===== config.mk =====
export PLATFORM = asap7
export DESIGN_NAME = peak_window_scheduler
export DESIGN_NICKNAME = d
export VERILOG_FILES = /design/src/rtl/peak_window_scheduler.sv
export SDC_FILE = /design/constraint.sdc
export NUM_CORES = 1
export LEC_CHECK = 0
export BUFFER_PORTS_ARGS = -buffer_cell BUFx2_ASAP7_75t_R
export CAP_MARGIN = 20
export CORE_ASPECT_RATIO = 1.2
export CORE_MARGIN = 0.75
export CORE_UTILIZATION = 45
export CORNER = TC
export CTS_BUF_LIST = BUFx16f_ASAP7_75t_R
export DETAILED_ROUTE_END_ITERATION = 7
export PLACE_DENSITY = 0.68
export SYNTH_ARGS = -nofsm -noshare
export SYNTH_HDL_FRONTEND = slang
export SYNTH_SLANG_ARGS = --single-unit

===== constraint.sdc =====
# times in ps, capacitances in fF
create_clock -name clk -period 270 [get_ports clk]
set_input_delay 40.5 -clock clk [delete_from_list [all_inputs] [get_ports clk]]
set_output_delay 40.5 -clock clk [all_outputs]
set_load 2 [all_outputs]

===== src/rtl/peak_window_scheduler.sv =====
// Time-of-day clock (24h internal, 12h BCD display) with programmable peak-hour
// windows, mode override and registered peak flag with edge pulses.
module peak_window_scheduler #(
    parameter int NUM_WIN = 3,
    parameter int IDX_W   = 2
) (
    input  logic             clk,
    input  logic             rst_n,
    input  logic             tick,
    input  logic             set_en,
    input  logic [4:0]       set_hr,
    input  logic [5:0]       set_min,
    input  logic             cfg_we,
    input  logic [IDX_W-1:0] cfg_idx,
    input  logic [4:0]       cfg_start,
    input  logic [4:0]       cfg_end,
    input  logic [1:0]       mode,
    output logic [7:0]       hours,
    output logic [7:0]       minutes,
    output logic             pm,
    output logic             peak,
    output logic [IDX_W-1:0] peak_win,
    output logic             peak_rise,
    output logic             peak_fall,
    output logic             err
);

    // Binary (0-59) to two-digit packed BCD.
    function automatic logic [7:0] to_bcd(input logic [5:0] v);
        logic [3:0] tens;
        logic [5:0] rem;
        tens = 4'd0;
        rem  = v;
        if (rem >= 6'd50) begin
            tens = 4'd5;
            rem  = rem - 6'd50;
        end else if (rem >= 6'd40) begin
            tens = 4'd4;
            rem  = rem - 6'd40;
        end else if (rem >= 6'd30) begin
            tens = 4'd3;
            rem  = rem - 6'd30;
        end else if (rem >= 6'd20) begin
            tens = 4'd2;
            rem  = rem - 6'd20;
        end else if (rem >= 6'd10) begin
            tens = 4'd1;
            rem  = rem - 6'd10;
        end
        return {tens, 4'(rem)};
    endfunction

    logic [4:0]       hr_reg, hr_next;
    logic [5:0]       min_reg, min_next;
    logic             err_reg, err_next;
    logic             peak_reg, peak_next;
    logic [IDX_W-1:0] peak_win_reg, peak_win_next;
    logic             peak_rise_reg, peak_fall_reg;
    logic             first_reg;
    logic             set_ok, cfg_ok;
    logic [4:0]       hr12;
    logic [NUM_WIN-1:0] win_active;
    logic [IDX_W-1:0] low_idx;
    logic             auto_peak;

    assign set_ok = set_en && (set_hr <= 5'd23) && (set_min <= 6'd59);
    assign cfg_ok = cfg_we && ({1'b0, cfg_idx} < (IDX_W+1)'(NUM_WIN))
                    && (cfg_start <= 5'd23) && (cfg_end <= 5'd23);

    // A load request always consumes the cycle, even when rejected.
    always_comb begin
        hr_next  = hr_reg;
        min_next = min_reg;
        if (set_en) begin
            if (set_ok) begin
                hr_next  = set_hr;
                min_next = set_min;
            end
        end else if (tick) begin
            if (min_reg == 6'd59) begin
                min_next = 6'd0;
                hr_next  = (hr_reg == 5'd23) ? 5'd0 : hr_reg + 5'd1;
            end else begin
                min_next = min_reg + 6'd1;
            end
        end
        err_next = (set_en && !set_ok) || (cfg_we && !cfg_ok);
    end

    always_ff @(posedge clk) begin
        if (!rst_n) begin
            hr_reg  <= 5'd0;
            min_reg <= 6'd0;
            err_reg <= 1'b0;
        end else begin
            hr_reg  <= hr_next;
            min_reg <= min_next;
            err_reg <= err_next;
        end
    end

    genvar gi;
    generate
        for (gi = 0; gi < NUM_WIN; gi++) begin : g_win
            localparam logic [4:0] RST_START = (gi == 0) ? 5'd7  :
                                               (gi == 1) ? 5'd12 :
                                               (gi == 2) ? 5'd17 : 5'd0;
            localparam logic [4:0] RST_END   = (gi == 0) ? 5'd10 :
                                               (gi == 1) ? 5'd15 :
                                               (gi == 2) ? 5'd20 : 5'd0;
            logic [4:0] start_reg;
            logic [4:0] end_reg;

            always_ff @(posedge clk) begin
                if (!rst_n) begin
                    start_reg <= RST_START;
                    end_reg   <= RST_END;
                end else if (cfg_ok && (cfg_idx == IDX_W'(gi))) begin
                    start_reg <= cfg_start;
                    end_reg   <= cfg_end;
                end
            end

            // start > end wraps through midnight; start == end disables.
            assign win_active[gi] =
                (start_reg < end_reg) ? ((hr_reg >= start_reg) && (hr_reg < end_reg)) :
                (start_reg > end_reg) ? ((hr_reg >= start_reg) || (hr_reg < end_reg)) :
                1'b0;
        end
    endgenerate

    always_comb begin
        auto_peak = |win_active;
        low_idx   = '0;
        for (int i = NUM_WIN - 1; i >= 0; i--) begin
            if (win_active[i]) begin
                low_idx = IDX_W'(i);
            end
        end
        peak_next     = auto_peak;
        peak_win_next = low_idx;
        case (mode)
            2'b01: begin
                peak_next     = 1'b0;
                peak_win_next = '0;
            end
            2'b10: begin
                peak_next     = 1'b1;
                peak_win_next = '0;
            end
            default: ;
        endcase
    end

    // first_reg masks edge detection on the first edge out of reset.
    always_ff @(posedge clk) begin
        if (!rst_n) begin
            peak_reg      <= 1'b0;
            peak_win_reg  <= '0;
            peak_rise_reg <= 1'b0;
            peak_fall_reg <= 1'b0;
            first_reg     <= 1'b1;
        end else begin
            peak_reg      <= peak_next;
            peak_win_reg  <= peak_win_next;
            peak_rise_reg <= !first_reg && peak_next && !peak_reg;
            peak_fall_reg <= !first_reg && !peak_next && peak_reg;
            first_reg     <= 1'b0;
        end
    end

    always_comb begin
        if (hr_reg == 5'd0) begin
            hr12 = 5'd12;
        end else if (hr_reg <= 5'd12) begin
            hr12 = hr_reg;
        end else begin
            hr12 = hr_reg - 5'd12;
        end
    end

    assign hours     = to_bcd({1'b0, hr12});
    assign minutes   = to_bcd(min_reg);
    assign pm        = (hr_reg >= 5'd12);
    assign peak      = peak_reg;
    assign peak_win  = peak_win_reg;
    assign peak_rise = peak_rise_reg;
    assign peak_fall = peak_fall_reg;
    assign err       = err_reg;

endmodule


**After elaboration in Yosys (flattened, before gate mapping)**

Cells that the tools add are included.

- Add/sub/neg operators: 11
- $lt $le $gt $ge: 27
- Equality and inequality tests: 7
- Multiplexer cells: 37
- Bitwise gates (word level): 1
- Reduce and logical (&&, ||, !) cells: 35

Operator list:

| cell | number |
|---|---|
| 5-bit two-way mux | 7 |
| 4-bit two-way mux | 8 |
| 5-bit less-than comparator | 6 |
| 6-bit two-way mux | 4 |
| 4-bit subtractor, second input constant | 5 |
| 1-bit logical AND | 17 |
| 5-bit >= comparator | 3 |
| 5-bit greater-than comparator | 3 |
| 5-bit less-or-equal comparator, second input constant | 3 |
| 6-bit by 5-bit >= comparator with 1-bit output, second input constant | 2 |
| 6-bit >= comparator, second input constant | 2 |
| 5-bit by 4-bit >= comparator with 1-bit output, second input constant | 2 |
| 5-bit >= comparator, second input constant | 2 |
| 1-bit two-way mux | 10 |
| 2-bit two-way mux | 5 |
| 4-bit by 3-bit subtractor with 4-bit output, second input constant | 2 |
| 6-bit by 1-bit adder with 6-bit output, second input constant | 1 |
| 6-bit equality test, second input constant | 1 |
| 6-bit by 4-bit >= comparator with 1-bit output, second input constant | 1 |
| 6-bit less-or-equal comparator, second input constant | 1 |
| 3-bit two-way mux | 2 |
| 5-bit by 1-bit adder with 5-bit output, second input constant | 1 |
| 5-bit equality test, second input constant | 1 |
| 5-bit by 4-bit less-or-equal comparator with 1-bit output, second input constant | 1 |
| other kinds (18) | 28 |

- Flip-flop bits (word level): 48
- Input bits: 30
- Output and inout bits: 23

**Depth between registers and ports, before layout**

Gate-level depths: netlist (run 1).

- Depth after elaboration: 9
- Depth in mapped cells: 9

**Least setup slack after synthesis (run 1)**

Ideal clock, no wire load.

- Path kind: reg2reg
- From: reg hr_reg[1]
- To: reg peak_rise_reg, in the netlist peak_rise
- Setup time: 20.5 ps
- Data arrival time: 284.5 ps
- Data required time: 249.5 ps
- Path slack: -35.0 ps
- Cell stages (with the launch flop): 9
- Path buffers: 0
- Period minus slack after synthesis: 305.0 ps
- Cells stage by stage: DFFHQNx1 INVx3 AO22x1 OR3x1 OA211x2 MAJx2 OAI22x1 OR3x2 AND4x2

- Word-level cells in the longest chain between the ends: 8
- Elaborated cells between the ends (all ways): 22

Ends and longest elaborated chain:

| element | line | RTL |
|---|---|---|
| start: declaration | 53 | `logic [4:0] hr_reg, hr_next;` |
| start signal: assignment | 96 | `hr_reg <= hr_next;` |
| 5-bit >= comparator or 5-bit less-than comparator (tied branches) | 126, 127 |  |
| 1-bit logical OR | 127 | `(start_reg > end_reg) ? ((hr_reg >= start_reg) \|\| (hr_reg < end_reg)) :` |
| 1-bit two-way mux | 127 |  |
| 1-bit two-way mux | 126 | `(start_reg < end_reg) ? ((hr_reg >= start_reg) && (hr_reg < end_reg)) :` |
| 3-bit OR reduction * | 133 | `auto_peak = \|win_active;` |
| 1-bit case mux with 2 select lines * | 142 | `case (mode)` |
| 1-bit logical AND * (2 in series) | 166 | `peak_rise_reg <= !first_reg && peak_next && !peak_reg;` |
| end signal: assignment | 166 |  |
| end: declaration | 58 | `logic peak_rise_reg, peak_fall_reg;` |

Every way passes the cells marked *; elsewhere a longest branch is shown, timed or not.
A chain may end at the register's enable or synchronous reset.

**Final worst setup path (run 1)**

- From: reg hr_reg[1]
- To: reg peak_reg, in the netlist peak

- Word-level cells in the longest chain between the ends: 6
- Elaborated cells between the ends (all ways): 20

Ends and longest elaborated chain:

| element | line | RTL |
|---|---|---|
| 5-bit >= comparator or 5-bit less-than comparator (tied branches) | 126, 127 |  |
| 1-bit logical OR | 127 |  |
| 1-bit two-way mux | 127 |  |
| 1-bit two-way mux | 126 |  |
| 3-bit OR reduction * | 133 |  |
| 1-bit case mux with 2 select lines * | 142 |  |
| end signal: assignment | 164 | `peak_reg <= peak_next;` |
| end: declaration | 56 | `logic peak_reg, peak_next;` |

Marks and branches as above.

==> results of run 1 <==
==> layout make-up <==
type,count,area share
Multi-Input combinational cell,287,0.462
Tie cell,4,0.00272
Clock inverter,3,0.00295
Inverter,54,0.0403
Timing Repair Buffer,145,0.212
Tap cell,82,0.0372
Clock buffer,5,0.0249
Sequential cell,48,0.218
==> cell usage after synthesis, drive strengths merged (3+ instances only) <==
library cell  instances  area share
BUF                  32       0.050
OAI22                 5       0.015
XNOR2                 8       0.026
OAI21                 4      0.0096
AND4                  7       0.015
NAND2                37       0.067
AO32                  4      0.0096
AOI21                 5       0.012
AO22                 12       0.032
MAJ                   8       0.022
OA211                29       0.070
OA21                 15       0.032
OR2                  21       0.038
AND2                 19       0.034
AO21                 59        0.11
INV                  54       0.052
AO221                 5       0.015
NOR2                 11       0.020
OA22                  3      0.0090
OR3                  10       0.018
DFFHQN               48        0.29
AND3                 13       0.023
AOI22                 7       0.021
==> per-stage QoR <==
stage / std cells / hold slack, ps
after global routing: 628 / 24.3
after floorplan: 425 / 49.2
after detailed placement: 598 / 63.4
after CTS: 621 / 23.5
after global placement: 598 / 60.4
final: 628 / 21.7
==> metal layers <==
| layer | up-vias | GRT usage | part of all wire | routed length (um) |
|---|---|---|---|---|
| M1 | 1702 | - | - | - |
| M2 | 2231 | 0.213 | 0.38 | 428 |
| M3 | 222 | 0.217 | 0.52 | 592 |
| M4 | 43 | 0.0201 | 0.077 | 87 |
| M5 | 0 | 0.0180 | 0.024 | 27 |
| M6 | 0 | 0 | 0 | 0 |
| M7 | - | 0 | 0 | 0 |
==> power breakdown <==
part           switching (W)  internal (W)  total, W
Clock              0.0000827      0.000131  0.000214
Combinational      0.0000777     0.0000972  0.000175
Sequential        0.00000815      0.000226  0.000235
==> worst reg2reg max path: stages (launching register included) <==
cell,delay [ps]
DFFHQNx1,56
BUFx6f,26
BUFx12f,19
OA211x2,31
OA222x2,31
OA211x2,31
OA21x2,24
AO21x1,27
OR3x2,41
AND2x2,22
==> how the worst max path moves through the flow <==
| stage | from | slack (ps) | endpoint | depth (start not counted) |
|---|---|---|---|---|
| floorplan | hr_reg[1] | -26 | peak_rise | 8 |
| global placement | hr_reg[1] | -26 | peak_fall | 8 |
| detailed placement | hr_reg[2] | -31 | peak_rise | 9 |
| CTS | min_reg[3] | -40 | minutes[1] | 6 |
| global route | hr_reg[1] | -48 | peak | 9 |
| finish | hr_reg[1] | -42 | peak | 9 |
==> cells by family after synthesis <==
| logic type | synth area share |
|---|---|
| AO/OA/AOI/OAI | 0.339 |
| adder cells (fa/ha/maj) | 0.0216 |
| XOR/XNOR | 0.0264 |
| flip-flops | 0.288 |
| other | 0.000901 |
| AND/OR/NAND/NOR | 0.222 |
| buffers and inverters | 0.102 |
==> repair_timing <==
action / 4_1_cts / 5_1_grt
pin swaps: 6 / 9
setup buffers: 15 / 8
endpoints found under the setup margin: 12 / 16
resized for setup: 27 / 15
==> impl_metrics.yaml, run 1 <==
drt:
  vias: 4198
  first_pass_iters: 4
  wl_per_cell_um: 1.81
  drt-initial-drc-count: 109
  drc: 0
  vias_per_cell: 6.68
  ant_nets: 0
  routed_wl_um: 1140
synthesis:
  netlist_area_sq_um: 48.5
  postSynthCellCount: 422
  ys_types: 34
  ys.flop_type: "DFFHQNx1"
  yosysSeqAreaShare: 0.288
  async_flop_share: 0
  yosysWarnings: 1
  synth-seq-cells: 48
  syn-mean-instance-area_sq_um: 0.115
clock_network:
  clockRootBuffer: "BUFx16f"
  cts_htree_levels: 2
  tritoncts: "built"
  clock_latency_ps: 41
  hold_buffers: 0
  clock-sinks: 48
  cts.clk_slew.worst_paths_ps: 12
  numCtsBuffers: 5
  clk_path_buf_depth: 2
worst_setup_path:
  crit_slowest_cell: "DFFHQNx1"
  r2r_cells: 9
  timing.critical_path.mode_cell: "OA211x2"
  worstSetupEndpointType: "flip-flop"
  r2r_start: "hr_reg[1]"
  rrSetupSlack_ps: -42
  critPathBufInv: 2
  start_kind: "flip-flop"
  cp_max_fo: 7
  cp.arrival_ps: 350
  cpPeakStageDelay_ps: 56
  critical_path.top_delay_family: "compound AO/OA/AOI/OAI gates"
  rr_endpoint: "peak"
  crit_required_ps: 308
  path_cells: "BUFx6f > BUFx12f > OA211x2 > OA222x2 > OA211x2 > OA21x2 > AO21x1 > OR3x2 > AND2x2"
  setup.worst_path.class: "reg -> reg"
grt:
  track_usage: 0.0974
  grt_pass1_vias: 4026
  grt_start_max_net_pins: 25
  grt-ovfl-total: 0
  grt_first_pass_wirelength_um: 1820
pwr:
  p_leak_nw: 73.0
  peakVddDrop_mv: 5.54
  power_density_nw_per_um2: 9690
  totalPowerFinal_w: 0.000623
layout:
  drive_gt1_frac: 0.502
  fill_cells: 546
  antenna_cells: 0
  final_cell_mix: "87 x BUFx3, 59 x AO21x1, 46 x INVx1, 45 x DFFHQNx1, 40 x BUFx2"
  ff_latch_area_sq_um: 14.0
  postLayoutCoreUtil: 0.615
  multi_input_area_sq_um: 29.7
  final_nets: 575
  finalInstanceArea_sq_um: 64.3
  final_common_cell: "BUFx3"
  area_delta_synth_final_pct: 32.6
floorplanning:
  core-area_sq_um: 105
  rows: 41
  die_w_um: 11.0
  dieArea_sq_um: 141
  io_pins: 53
  dieHeight_um: 12.9
  start_util: 0.464
hold_path:
  min_path_type: "in -> reg"
  hold_start: "rst_n"
  whs_path_depth: 2
  hold-path-endpoint: "first_reg"
timing:
  hold_viol: 0
  setup_viol: 16
  skew_ps: 2.46
  fin_crit_sh: 1.16
  tns_ps: -426
  tightest_slew_ps: 80.4
  slew_viol_final: 0
  min_period_ps: 312
  relSlewSlack: 0.749
  rsz0062_at_grt: "yes"
  setup_ws_ps: -42.1
  fmax_ghz: 3.20
placed_design:
  dpl.hpwl_um: 854
  dpl_cell_area_sq_um: 59.0
  port_buffers: 48
  dp_slack_ps: -31.2
  gp_congestion: 0.602
status:
  violations: "setup timing"
  status: "finished with violations"
flow_run:
  cap_violations: 0
No activity file was read; power rests on OpenSTA's default activity.
==> run 2: changes to the inputs <==
--- a/config.mk
+++ b/config.mk
@@ -11,7 +11,7 @@
 export CORE_MARGIN = 0.75
 export CORE_UTILIZATION = 45
 export CORNER = TC
-export CTS_BUF_LIST = BUFx16f_ASAP7_75t_R
+export CTS_BUF_LIST = BUFx4_ASAP7_75t_R
 export DETAILED_ROUTE_END_ITERATION = 7
 export PLACE_DENSITY = 0.68
 export SYNTH_ARGS = -nofsm -noshare
==> impl_metrics.yaml, run 2 (synthesis gave the netlist of run 1 again) <==
worst_setup_path:
  crit_required_ps: 230
  r2r_start: "hr_reg[1]"
  cpPeakStageDelay_ps: 59
  cp_max_fo: 6
  rrSetupSlack_ps: -55
  setup.worst_path.class: "reg -> out"
  critPathBufInv: 3
  critical_path.top_delay_family: "flip-flops"
  crit_slowest_cell: "DFFHQNx1"
  r2r_cells: 11
  rr_endpoint: "peak_rise"
  start_kind: "flip-flop"
  cp.arrival_ps: 289
  path_cells: "BUFx6f > BUFx12f > AND3x1 > OA21x2 > AO221x1 > XNOR2x2 > BUFx3"
  worstSetupEndpointType: "primary output"
status:
  violations: "hold timing, setup timing"
  status: "finished with violations"
clock_network:
  cts.clk_slew.worst_paths_ps: 29
  cts_htree_levels: 2
  clock_latency_ps: 58
  hold_buffers: 0
  clk_path_buf_depth: 2
  clock-sinks: 48
  numCtsBuffers: 5
  tritoncts: "built"
  clockRootBuffer: "BUFx4"
flow_run:
  cap_violations: 0
pwr:
  peakVddDrop_mv: 4.02
  totalPowerFinal_w: 0.000513
  p_leak_nw: 71.7
  power_density_nw_per_um2: 8060
layout:
  antenna_cells: 0
  final_common_cell: "BUFx3"
  area_delta_synth_final_pct: 31.1
  final_cell_mix: "88 x BUFx3, 59 x AO21x1, 45 x INVx1, 45 x DFFHQNx1, 38 x BUFx2"
  final_nets: 578
  finalInstanceArea_sq_um: 63.6
  drive_gt1_frac: 0.506
drt:
  vias: 4177
  wl_per_cell_um: 1.75
  drt-initial-drc-count: 104
  first_pass_iters: 4
  routed_wl_um: 1100
  ant_nets: 0
  vias_per_cell: 6.62
  drc: 0
grt:
  grt_pass1_vias: 4008
  grt_start_max_net_pins: 25
  track_usage: 0.0954
  grt_first_pass_wirelength_um: 1790
  grt-ovfl-total: 0
placed_design:
  port_buffers: 48
  gp_congestion: 0.602
  dpl_cell_area_sq_um: 59.0
  dpl.hpwl_um: 854
timing:
  fmax_ghz: 3.03
  tightest_slew_ps: 78.8
  setup_ws_ps: -59.9
  hold_viol: 1
  holdWs_ps: -1.24
  setup_viol: 18
  relSlewSlack: 0.754
  min_period_ps: 330
  rsz0062_at_grt: "yes"
  skew_ps: 3.90
  fin_crit_sh: 1.22
  slew_viol_final: 0
floorplanning:
  dieHeight_um: 12.9
  rows: 41
  die_w_um: 11.0
  core-area_sq_um: 105
  io_pins: 53
  start_util: 0.464
  dieArea_sq_um: 141
hold_path:
  whs_path_depth: 2
  hold-path-endpoint: "first_reg"
  hold_start: "rst_n"
  min_path_type: "in -> reg"
run 2: changes by cell type in the layout (fill, tap and decap cells not counted), sizes merged:
cell / change
BUF: +3
run 2: worst reg2reg max path, stage delays in order (launching register included):
cell,delay (ps)
DFFHQNx1,63
BUFx6f,23
INVx4,7
BUFx3,17
BUFx3,18
AO22x1,26
OR3x1,26
OA211x2,36
MAJx2,30
OAI22x1,14
OR3x2,23
AND4x2,33
run 2: repair_timing:
action                     4_1_cts  5_1_grt
setup endpoints to repair       16       19
gates resized for setup         38       12
setup buffers                   19        8
pin swaps                       14       11
run 2: worst max path at each step:
stage / to / from / depth (start not counted) / slack (ps)
2_1_floorplan: peak_rise / hr_reg[1] / 8 / -26
3_3_place_gp: peak_fall / hr_reg[1] / 8 / -26
3_5_place_dp: peak_rise / hr_reg[2] / 9 / -31
4_1_cts: minutes[1] / min_reg[3] / 6 / -61
5_1_grt: hours[1] / hr_reg[2] / 7 / -69
6_report: hours[1] / hr_reg[2] / 7 / -60
run 2: through the flow:
stage | hold slack, ps | TNS [ps] | worst slack [ps] | std cells | utilization
3_3_place_gp | 60.4 | -92.2 | -26.2 | 598 | 0.564
4_1_cts | 1.28 | -596 | -61.4 | 625 | 0.600
5_1_grt | 0.888 | -786 | -69.1 | 631 | 0.608
3_5_place_dp | 63.4 | -115 | -31.2 | 598 | 0.564
2_1_floorplan | 49.2 | -69.9 | -25.9 | 425 | -
6_report | -1.24 | -638 | -59.9 | 631 | 0.608
run 2: final cells by class:
cell class              count  area, sq um
clock buffers               5        0.510
well taps                  82         2.39
multi-input cells         287         29.8
flip-flops and latches     48         14.0
tie cells                   4        0.175
fillers                   560         41.0
inverters                  54         2.61
repair buffers            148         13.9
clock inverters             3        0.190
run 2: where the power goes:
| group | total, W | internal, W | switching, W | leakage [nW] |
|---|---|---|---|---|
| registers | 0.000231 | 0.000223 | 0.00000813 | 10.7 |
| logic | 0.000176 | 0.0000981 | 0.0000775 | 60.2 |
| clock network | 0.000106 | 0.0000373 | 0.0000692 | 0.776 |
run 2: routing by layer:
layer  routed length, um  global-route usage  part of all wire
M2                   404               0.206              0.37
M3                   583               0.215              0.53
M4                    91              0.0198             0.082
M5                    25              0.0162             0.023
M6                     0                   0                 0
M7                     0                   0                 0
